`config.mk`:
```
export PLATFORM = asap7
export DESIGN_NAME = conv_encoder_framed
export DESIGN_NICKNAME = d
export VERILOG_FILES = /design/src/rtl/conv_encoder_framed.sv
export SDC_FILE = /design/constraint.sdc
export NUM_CORES = 1
export LEC_CHECK = 0
export ABC_CLOCK_PERIOD_IN_PS = 225
export BUFFER_PORTS_ARGS = -buffer_cell BUFx4_ASAP7_75t_R
export CORE_MARGIN = 1
export CORE_UTILIZATION = 44
export CORNER = BC
export CTS_CLUSTER_SIZE = 20
export DETAILED_ROUTE_END_ITERATION = 10
export SETUP_SLACK_MARGIN = 15.0
export SYNTH_ARGS = -nofsm -noshare
export SYNTH_HDL_FRONTEND = slang
export SYNTH_SLANG_ARGS = --single-unit
```
`constraint.sdc`:
```
# times in ps, capacitances in fF
create_clock -name clk -period 225 [get_ports clk]
set_input_delay 45 -clock clk [delete_from_list [all_inputs] [get_ports clk]]
set_output_delay 45 -clock clk [all_outputs]
set_load 0.5 [all_outputs]
```
`src/rtl/conv_encoder_framed.sv`:
```
// Framed rate-1/2 K=4 convolutional encoder (g1=1111, g0=1101), MSB first, 3-bit zero tail per frame.
// Latency: first coded pair 1 cycle after the accepting edge; ready_o only in IDLE/WAIT or at bit 0 when more bytes are due.
module conv_encoder_framed #(
   parameter int FRAME_LEN = 2
) (
   input  logic       clk,
   input  logic       rst,
   input  logic [7:0] data_i,
   input  logic       valid_i,
   output logic       ready_o,
   output logic [1:0] d_out,
   output logic       valid_o,
   output logic       frame_start_o,
   output logic       busy_o
);

   typedef enum logic [1:0] {IDLE, DATA, WAIT, TAIL} state_t;

   localparam logic [7:0] LAST = 8'(FRAME_LEN - 1);

   state_t     state, state_nxt;
   logic [2:0] s, s_nxt;
   logic [2:0] idx, idx_nxt;
   logic [7:0] cnt, cnt_nxt;
   logic [7:0] byte_q, byte_nxt;
   logic [1:0] d_nxt;
   logic       valid_nxt, fs_nxt;
   logic       rdy, take, u, code_en;

   assign rdy     = (state == IDLE) || (state == WAIT) ||
                    ((state == DATA) && (idx == 3'd0) && (cnt < LAST));
   assign ready_o = rdy & rst;
   assign take    = valid_i & ready_o;
   assign busy_o  = (state != IDLE);

   always_ff @(posedge clk or negedge rst) begin
      if (!rst) begin
         state         <= IDLE;
         s             <= 3'b000;
         idx           <= 3'd7;
         cnt           <= 8'd0;
         byte_q        <= 8'd0;
         d_out         <= 2'b00;
         valid_o       <= 1'b0;
         frame_start_o <= 1'b0;
      end else begin
         state         <= state_nxt;
         s             <= s_nxt;
         idx           <= idx_nxt;
         cnt           <= cnt_nxt;
         byte_q        <= byte_nxt;
         d_out         <= d_nxt;
         valid_o       <= valid_nxt;
         frame_start_o <= fs_nxt;
      end
   end

   always_comb begin
      state_nxt = state;
      s_nxt     = s;
      idx_nxt   = idx;
      cnt_nxt   = cnt;
      byte_nxt  = byte_q;
      d_nxt     = 2'b00;
      valid_nxt = 1'b0;
      fs_nxt    = 1'b0;
      u         = 1'b0;
      code_en   = 1'b0;

      case (state)
         IDLE: begin
            s_nxt = 3'b000;
            if (take) begin
               byte_nxt  = data_i;
               idx_nxt   = 3'd7;
               cnt_nxt   = 8'd0;
               state_nxt = DATA;
            end
         end
         DATA: begin
            u       = byte_q[idx];
            code_en = 1'b1;
            fs_nxt  = (idx == 3'd7) && (cnt == 8'd0);
            idx_nxt = idx - 3'd1;
            if (idx == 3'd0) begin
               if (cnt == LAST) begin
                  idx_nxt   = 3'd2;
                  state_nxt = TAIL;
               end else if (take) begin
                  // next byte follows on the very next cycle, no gap
                  byte_nxt = data_i;
                  idx_nxt  = 3'd7;
                  cnt_nxt  = cnt + 8'd1;
               end else begin
                  idx_nxt   = 3'd7;
                  state_nxt = WAIT;
               end
            end
         end
         WAIT: begin
            if (take) begin
               byte_nxt  = data_i;
               idx_nxt   = 3'd7;
               cnt_nxt   = cnt + 8'd1;
               state_nxt = DATA;
            end
         end
         TAIL: begin
            code_en = 1'b1;
            idx_nxt = idx - 3'd1;
            if (idx == 3'd0) begin
               idx_nxt   = 3'd7;
               cnt_nxt   = 8'd0;
               state_nxt = IDLE;
            end
         end
         default: state_nxt = IDLE;
      endcase

      // three zero shifts in TAIL leave the register at 000
      if (code_en) begin
         d_nxt     = {u ^ s[0] ^ s[1] ^ s[2], u ^ s[0] ^ s[2]};
         valid_nxt = 1'b1;
         s_nxt     = {s[1:0], u};
      end
   end

endmodule
```
==> results of run 1 <==
==> registers in the layout, indices dropped and copies added (netlist names) <==
| name | count |
|---|---|
| cnt | 8 |
| state | 2 |
| byte_q | 8 |
| valid_o | 1 |
| d_out | 2 |
| s | 3 |
| frame_start_o | 1 |
| idx | 3 |
==> logic make-up (layout without fill, tap and decap cells) <==
family | Yosys count | count (layout) | synth area share [%]
AOI/OAI and AO/OA | 45 | 45 | 21.8
xor gates and xnor gates | 3 | 3 | 2.10
buffers and inverters | 26 | 56 | 6.88
DFF | 28 | 28 | 46.4
other | 1 | 28 | 0.191
and+or+nand+nor | 54 | 54 | 22.7
==> stage by stage <==
step	setup WS, ps	instance area (µm²)	util [%]	hold slack, ps	instances
floorplan	47.6	24.1	-	19.2	184
global placement	36.1	27.1	53.8	43.6	252
detailed placement	34.4	27.1	53.8	43.4	252
CTS	5.74	28.1	55.8	20.4	263
global route	7.91	28.6	56.7	18.3	266
finish	15.6	28.6	56.7	21.0	266
==> final cells by class <==
class                           count  share of cell area, %
Clock buffer                        4                   1.38
Tap cell                           52                   5.31
Inverter                           20                   3.11
Multi-Input combinational cell    102                   37.8
Timing Repair Buffer               32                   11.0
Tie cell                           28                   4.29
Sequential cell                    28                   37.2
==> power groups by stage <==
stage | clock (W) | sequential, W | combinational [W]
after floorplan | 0 | 0.000366 | 0.000476
after detailed placement | 0 | 0.000378 | 0.000555
after CTS | 0.0000955 | 0.000352 | 0.000608
final | 0.0000930 | 0.000350 | 0.000630
after global routing | 0.000100 | 0.000355 | 0.000656
after global placement | 0 | 0.000377 | 0.000548
==> how the worst min path moves through the flow <==
stage / from / endpoint / depth (start not counted)
6_report: data_i[5] / byte_q[5] / 2
5_1_grt: data_i[0] / byte_q[0] / 2
3_5_place_dp: cnt[6] / cnt[6] / 1
2_1_floorplan: rst / idx[0] / 0
4_1_cts: data_i[5] / byte_q[5] / 2
3_3_place_gp: cnt[6] / cnt[6] / 1
==> metal layers <==
metal	global-route usage, %	vias to the layer above	share of wire, %
M7	0	-	0
M6	0	0	0
M5	2.24	0	2.8
M4	1.90	13	7.5
M3	13.1	70	51
M2	14.3	939	38
M1	-	626	-
==> layout by cell type, fill, tap and decap left out, types with 3 or more instances in the layout <==
cell / count
DFFASRHQNx1: 28
AND4x1: 3
OA211x2: 8
TIEHIx1: 28
OA21x2: 6
NOR2x1: 9
AND2x2: 5
AND3x1: 6
BUFx2: 3
INVx1: 19
NAND2x1: 6
OAI21x1: 7
BUFx4: 15
OR3x1: 11
BUFx3: 15
AO21x1: 15
OR2x2: 3
==> critical path, stage by stage, from the launching register on <==
cell and delay [ps]:
DFFASRHQNx1 51, AND4x2 32, AO31x2 18, AND2x4 14
BUFx6f 10
==> timing repair <==
action / CTS / global route
resized for setup: 0 / 5
pin swaps: 2 / 2
setup endpoints to repair: 2 / 2
setup buffers: 7 / 3
==> results.toml, run 1 <==
[synthesis]
ys_ff_latch = 28
synth_cell_types = 34
ys_warn_count = 1
syn_inst = 157
synth-main-ff-cell = "DFFASRHQNx1"
yosysMostFrequentCell = "DFFASRHQNx1"
synth_common_cells = "28 x DFFASRHQNx1, 19 x INVx1, 15 x AO21x1, 11 x OR3x1, 9 x NOR2x1"
synth_top_area_share_pct = 46.4
async_flop_share_pct = 100
synth_top_area_cell = "DFFASRHQNx1"
synth.area.top_cells = "DFFASRHQNx1 46%, AO21x1 5.7%, OR3x1 4.2%"
syn_area_per_cell_um2 = 0.146
syn_area_um2 = 22.9
seq_area_frac_synth_pct = 46.4

[die]
pin_count = 17
core_um2 = 50.4
dieArea_um2 = 84.9
start_util_pct = 45.4
die_w_um = 9.21
fp.dieH_um = 9.21
row_count = 26

[worst_setup_path]
timing.rr.end = "d_out[1]"
worstPathMaxFanout = 3
cp_data_required_time_ps = 180
endpoint = "ready_o"
arrival_ps = 164
worst-setup-path-type = "flip-flop to primary output"
reg2reg_from = "state[0]"
startpoint_type = "flip-flop"
r2r_setup_slack_ps = 27
worstSetupStartpoint = "cnt[6]"
cp-end-kind = "primary output"
reg2reg_depth = 7

[pwr]
power.internal_w = 0.000666
cellPowerDensity_mw_per_mm2 = 37600
seq_power_share_pct = 32.6
p_comb_share_pct = 58.7
p_switching_w = 0.000407
p_leak_nw = 14.9
swShare_pct = 37.9
clkPwrFrac_pct = 8.7
p_total_w = 0.00107
ir_drop_uv = 6850

[layout]
fillers = 291
final_nets = 226
antenna_cells = 0
multi_input_area_um2 = 10.8
seq_area_um2 = 10.6
drive_above_1_share_pct = 34.1
area_growth_pct = 24.8

[route]
wire_per_inst_um = 1.60
drc_errors = 0
dr.pass1.iters = 4
route.m3.wl_um = 219
wl_um = 426
via_per_inst = 6.20
wl_m2_um = 162
drt_iter0_drc = 27
via_count = 1648
dr_wl_m4_um = 32
ant_nets = 0

[sta]
tightest_slew_ps = 64.4
period_needed_ps = 209
final-hold-violation-count = 0
rsz0062_at_grt = "yes"
setup_tns_ps = 0
final_max_slew_viol_count = 0
slew_headroom_pct = 79.9
fmax_mhz = 4780
fin_crit_sh_pct = 93.1
clock_skew_ps = 3.67
setup_viol = 0

[worst_hold_path]
min_path_type = "input pin to flip-flop"

[clocking]
cts_sinks = 28
cts_hold_buf = 0
clockBufferDepth = 2
htreeDepth = 1
clk_pin_slew_worst_paths_ps = 33
cts_buffers = 3
clock_latency_ps = 38
cts-root-buf = "BUFx2"
cts_tree = "done"

[global_route]
grt_usage_pct = 6.48
grt_pass1_wl_um = 701
overflow = 0
grt_pass1_vias = 1508
grt_max_degree = 29

[place]
dp_hpwl_um = 319
gp_congestion = 0.502
portBuffers = 16

[outcome]
status = "complete, no violations"

[run]
drv_cap = 0
(Power assumes the default switching activity.)
==> run 2, diff against run 1 <==
--- a/config.mk
+++ b/config.mk
@@ -5,6 +5,7 @@
 export SDC_FILE = /design/constraint.sdc
 export NUM_CORES = 1
 export LEC_CHECK = 0
+export ABC_AREA = 1
 export ABC_CLOCK_PERIOD_IN_PS = 225
 export BUFFER_PORTS_ARGS = -buffer_cell BUFx4_ASAP7_75t_R
 export CORE_MARGIN = 1
==> run 2 against run 1 <==
Power increased by 3.9%. Worst setup slack got worse by 8.7 ps. First-iteration DRC count increased by 19%.
==> results.toml, run 2 <==
[synthesis]
synth_cell_types = 25
syn_area_per_cell_um2 = 0.131
syn_area_um2 = 26.8
synth_common_cells = "39 x NAND2x1, 35 x INVx1, 28 x DFFASRHQNx1, 18 x OAI21x1, 17 x NOR2x1"
seq_area_frac_synth_pct = 39.6
syn_inst = 205
ys_warn_count = 1
async_flop_share_pct = 100
synth.area.top_cells = "DFFASRHQNx1 40%, NAND2x1 13%, OAI21x1 7.8%"
synth_top_area_share_pct = 39.6
synth-main-ff-cell = "DFFASRHQNx1"
ys_ff_latch = 28
synth_top_area_cell = "DFFASRHQNx1"
yosysMostFrequentCell = "NAND2x1"

[place]
placed_cell_area_um2 = 31.4
dp_hpwl_um = 329
gp_congestion = 0.561
portBuffers = 16

[worst_setup_path]
arrival_ps = 173
worst-setup-path-type = "flip-flop to primary output"
worstPathMaxFanout = 2
cp-end-kind = "primary output"
startpoint_type = "flip-flop"
cp_data_required_time_ps = 180

[sta]
clock_skew_ps = 3.61
final-hold-violation-count = 0
fmax_mhz = 4580
period_needed_ps = 218
setup_viol = 0
slew_headroom_pct = 75.9
fin_crit_sh_pct = 96.9
rsz0062_at_grt = "yes"
setup_tns_ps = 0
tightest_slew_ps = 77.2
final_max_slew_viol_count = 0

[global_route]
grt.busiest_layer = "M2"
grt_pass1_vias = 1620
grt_pass1_wl_um = 729
m3_usage_pct = 10.5
grt_use_m4_pct = 1.38
grt_usage_pct = 5.84
m2_usage_pct = 14.9
overflow = 0
grt_max_degree = 18

[route]
ant_nets = 0
drt_iter0_drc = 32
dr.pass1.iters = 2
via_count = 1818
drc_errors = 0
via_per_inst = 5.58
wire_per_inst_um = 1.33
wl_um = 435

[pwr]
ir_drop_uv = 8080
p_leak_nw = 17.5
cellPowerDensity_mw_per_mm2 = 33700

[layout]
layout_commonest_cell = "NAND2x1"
drive_above_1_share_pct = 28.1
seq_area_um2 = 10.6
reg_top3 = "byte_q: 8 flops, cnt: 8 flops"
multi_input_area_um2 = 14.1
mostFrequentLayoutCells = "39 x NAND2x1, 35 x INVx1, 28 x DFFASRHQNx1, 28 x TIEHIx1, 23 x BUFx3"
fillers = 376
area_growth_pct = 23.5
fin_area_um2 = 33.1
antenna_cells = 0
final_nets = 282

[clocking]
clock_latency_ps = 39
clockBufferDepth = 2
cts-root-buf = "BUFx2"
cts_buffers = 3
htreeDepth = 1
cts_tree = "done"
cts_sinks = 28
clk_pin_slew_worst_paths_ps = 36

[die]
start_util_pct = 45.6
die_w_um = 9.81
dieArea_um2 = 96.2
fp.dieH_um = 9.81
pin_count = 17
row_count = 28
core_um2 = 58.8

[worst_hold_path]
min_path_type = "input pin to async pin"

[outcome]
status = "complete, no violations"

[run]
drv_cap = 0
## run 2: timing repair
item / CTS / global route
pin swaps: 8 / 4
gates resized for setup: 2 / 0
setup buffers: 14 / 1
setup endpoints to repair: 1 / 1
endpoints found under the hold margin: 0 / 0
hold buffers: 0 / 0
## run 2: path summary, 6_finish.rpt
check / startpoint / to / cells past startpoint / slack [ps]
setup / recovery: cnt[0] / ready_o / 6 / 7
hold / removal: rst / byte_q[4] / 1 / 4
setup reg to reg: state[0] / cnt[1] / 8 / 23
hold reg to reg: s[2] / s[2] / 1 / 41
max in group asynchronous: rst / state[1] / 2 / 175
min in group clk: data_i[5] / byte_q[5] / 2 / 21
## run 2: routing by layer
metal	up-vias	wire length [µm]
M1	740	-
M2	991	188
M3	73	200
M4	14	33
M5	0	13
M6	0	0
M7	-	0
## run 2: logic make-up (layout without fill, tap and decap cells)
kind of cell    after synthesis  after routing  synth area share [%]
simple gates                 81             81                  29.5
compound gates               51             51                  20.9
buf+inv                      41             79                  7.99
flops                        28             28                  39.6
xor+xnor                      3              3                  1.79
other cells                   1             28                 0.163
## run 2: layout make-up
| class | instances | area share, % |
|---|---|---|
| tie | 28 | 3.70 |
| clock buffer | 3 | 0.661 |
| timing repair buffer | 39 | 11.1 |
| clock inverter | 1 | 0.220 |
| tap | 56 | 4.93 |
| multi-input combinational | 135 | 42.5 |
| sequential | 28 | 32.1 |
| inverter | 36 | 4.89 |
## run 2: where the power goes
group	switching (W)	internal, W
Sequential	0.0000547	0.000272
Clock	0.0000594	0.0000212
Combinational	0.000397	0.000311
## run 2: metrics by stage
stage	cells	util, %	worst slack, ps	power [W]	hold slack, ps
2_1_floorplan	232	-	30.7	0.000900	19.2
3_3_place_gp	307	53.5	27.7	0.000992	40.6
3_5_place_dp	307	53.5	27.4	0.000993	40.9
4_1_cts	325	56.2	7.69	0.00112	3.31
5_1_grt	326	56.3	-0.116	0.00116	1.73
6_report	326	56.3	6.87	0.00111	4.11
## run 2: critical path: stages, from the launching register on
cell and delay [ps]:
DFFASRHQNx1 51, NAND2x1 17, NOR2x1 13, AND2x2 18, NAND2x1 9, AOI21x1 11
BUFx4f 16
==> run 3, diff against run 2 <==
--- a/config.mk
+++ b/config.mk
@@ -9,10 +9,11 @@
 export ABC_CLOCK_PERIOD_IN_PS = 225
 export BUFFER_PORTS_ARGS = -buffer_cell BUFx4_ASAP7_75t_R
 export CORE_MARGIN = 1
-export CORE_UTILIZATION = 44
+export CORE_UTILIZATION = 60
 export CORNER = BC
 export CTS_CLUSTER_SIZE = 20
 export DETAILED_ROUTE_END_ITERATION = 10
+export PLACE_DENSITY = 0.82
 export SETUP_SLACK_MARGIN = 15.0
 export SYNTH_ARGS = -nofsm -noshare
 export SYNTH_HDL_FRONTEND = slang
==> run 3 against run 2 <==
Register-to-register slack worse by 5 ps. Core utilization is 20 points higher. Critical endpoint unchanged. Highest routed layer unchanged. Sequential cell count unchanged.
==> results.toml, run 3 (same netlist as run 2, synthesis figures left out) <==
[route]
wire_per_inst_um = 1.40
dr.pass1.iters = 2
via_per_inst = 5.70
ant_nets = 0
drc_errors = 0
wl_um = 448
via_count = 1817
drt_iter0_drc = 25

[pwr]
ir_drop_uv = 8200
p_switching_w = 0.000516
p_comb_share_pct = 63.7
power.internal_w = 0.000607
swShare_pct = 46.0
cellPowerDensity_mw_per_mm2 = 34100
p_leak_nw = 17.6
seq_power_share_pct = 29.2
clkPwrFrac_pct = 7.1

[worst_setup_path]
crit_chain = "NAND2x1 > NOR2x1 > AND2x2 > NAND2x1 > AOI21x1 > BUFx4f"
path_buf_inv = 1
startpoint_type = "flip-flop"
critPathSlowestCell = "DFFASRHQNx1"
max_stage_delay_ps = 50
arrival_ps = 173
cp-end-kind = "primary output"
critical-path-top-delay-family = "simple AND/OR/NAND/NOR gates"
worst-setup-path-type = "flip-flop to primary output"
cp_data_required_time_ps = 180
critical_path.most_common_cell = "NAND2x1"
worstPathMaxFanout = 2

[clocking]
cts_tree = "done"
clockBufferDepth = 2
clk_pin_slew_worst_paths_ps = 36
cts-root-buf = "BUFx2"
clock_latency_ps = 39
htreeDepth = 1
cts_buffers = 3
cts_sinks = 28

[layout]
multi_input_area_um2 = 14.1
area_growth_pct = 22.9
antenna_cells = 0
reg_top3 = "byte_q: 8 flops, cnt: 8 flops"
fillers = 227
mostFrequentLayoutCells = "39 x NAND2x1, 35 x INVx1, 28 x DFFASRHQNx1, 28 x TIEHIx1, 24 x BUFx3"
layout_commonest_cell = "NAND2x1"
drive_above_1_share_pct = 28.4
final_nets = 283
seq_area_um2 = 10.6
final_cells = 319

[sta]
slew_headroom_pct = 75.6
period_needed_ps = 218
tightest_slew_ps = 78.1
fmax_mhz = 4580
fin_crit_sh_pct = 97.1
final_max_slew_viol_count = 0
final-hold-violation-count = 0
clock_skew_ps = 3.48
rsz0062_at_grt = "yes"
setup_tns_ps = 0
setup_viol = 0

[die]
row_count = 24
die_w_um = 8.68
start_util_pct = 62.3
core_um2 = 43.0
pin_count = 17
fp.dieH_um = 8.68
dieArea_um2 = 75.4

[global_route]
grt_usage_pct = 7.91
grt_pass1_vias = 1718
grt_max_degree = 29
overflow = 0
grt_pass1_wl_um = 773

[place]
dp.cells = 297
portBuffers = 16
gp_congestion = 0.511
dp_hpwl_um = 327

[worst_hold_path]
min_path_type = "input pin to flip-flop"

[run]
drv_cap = 0

[outcome]
status = "complete, no violations"
==> run 3: worst paths after layout <==
kind,start,end,slack (ps),cells past startpoint
max,cnt[2],ready_o,7,6
min,data_i[1],byte_q[1],22,2
max reg2reg,cnt[2],byte_q[5],19,9
min reg2reg,s[2],s[2],41,1
max in group asynchronous,rst,idx[1],157,2
min in group asynchronous,rst,cnt[4],29,2
==> run 3: final cells by class <==
cell class | count | share of cell area (%)
clock buffers | 3 | 0.663
tie cells | 28 | 3.72
inverters | 36 | 4.91
clock inverters | 1 | 0.221
repair buffers | 40 | 11.4
well taps | 48 | 4.25
multi-input cells | 135 | 42.7
flip-flops and latches | 28 | 32.2
==> run 3: metrics by stage <==
stage / cell area, µm² / util [%] / setup slack [ps] / hold WS, ps / total power [W]
2_1_floorplan: 28.0 / - / 30.7 / 19.2 / 0.000900
6_report: 33.0 / 76.6 / 6.62 / 21.9 / 0.00112
4_1_cts: 32.7 / 76.0 / 9.58 / 21.6 / 0.00111
3_5_place_dp: 31.0 / 72.1 / 25.9 / 40.5 / 0.000980
5_1_grt: 33.0 / 76.6 / 0.256 / 19.9 / 0.00116
3_3_place_gp: 31.0 / 72.1 / 28.6 / 40.5 / 0.000973
==> run 3: metal layers <==
layer  global-route usage [%]  wire [µm]  vias up
M5                       2.71         12        0
M1                          -          -      742
M7                          0          0        -
M6                          0          0        0
M3                       16.1        228       86
M2                       17.9        163      979
M4                       1.84         44       10
==> run 3: what timing repair did <==
item | CTS | global route
gates resized for setup | 2 | 0
setup endpoints to repair | 1 | 2
hold endpoints to repair | 0 | 0
pin swaps | 5 | 3
hold buffers | 0 | 0
setup buffers | 15 | 3
cloned | 0 | 0
==> run 3: power groups by stage <==
| stage | Combinational (W) | Clock [W] | Sequential [W] |
|---|---|---|---|
| global route | 0.000749 | 0.0000846 | 0.000332 |
| finish | 0.000715 | 0.0000800 | 0.000328 |
| global placement | 0.000630 | 0 | 0.000343 |
| detailed placement | 0.000636 | 0 | 0.000344 |
| CTS | 0.000697 | 0.0000805 | 0.000328 |
| floorplan | 0.000568 | 0 | 0.000332 |
==> run 3: worst reg2reg max path, stage delays in order (launching register included) <==
cell and delay, ps:
DFFASRHQNx1 50, NAND2x1 17, NOR2x1 14, BUFx3 15, BUFx3 12, NAND2x1 8, OAI21x1 12, NAND3x2 13
BUFx3 27, OA21x2 26
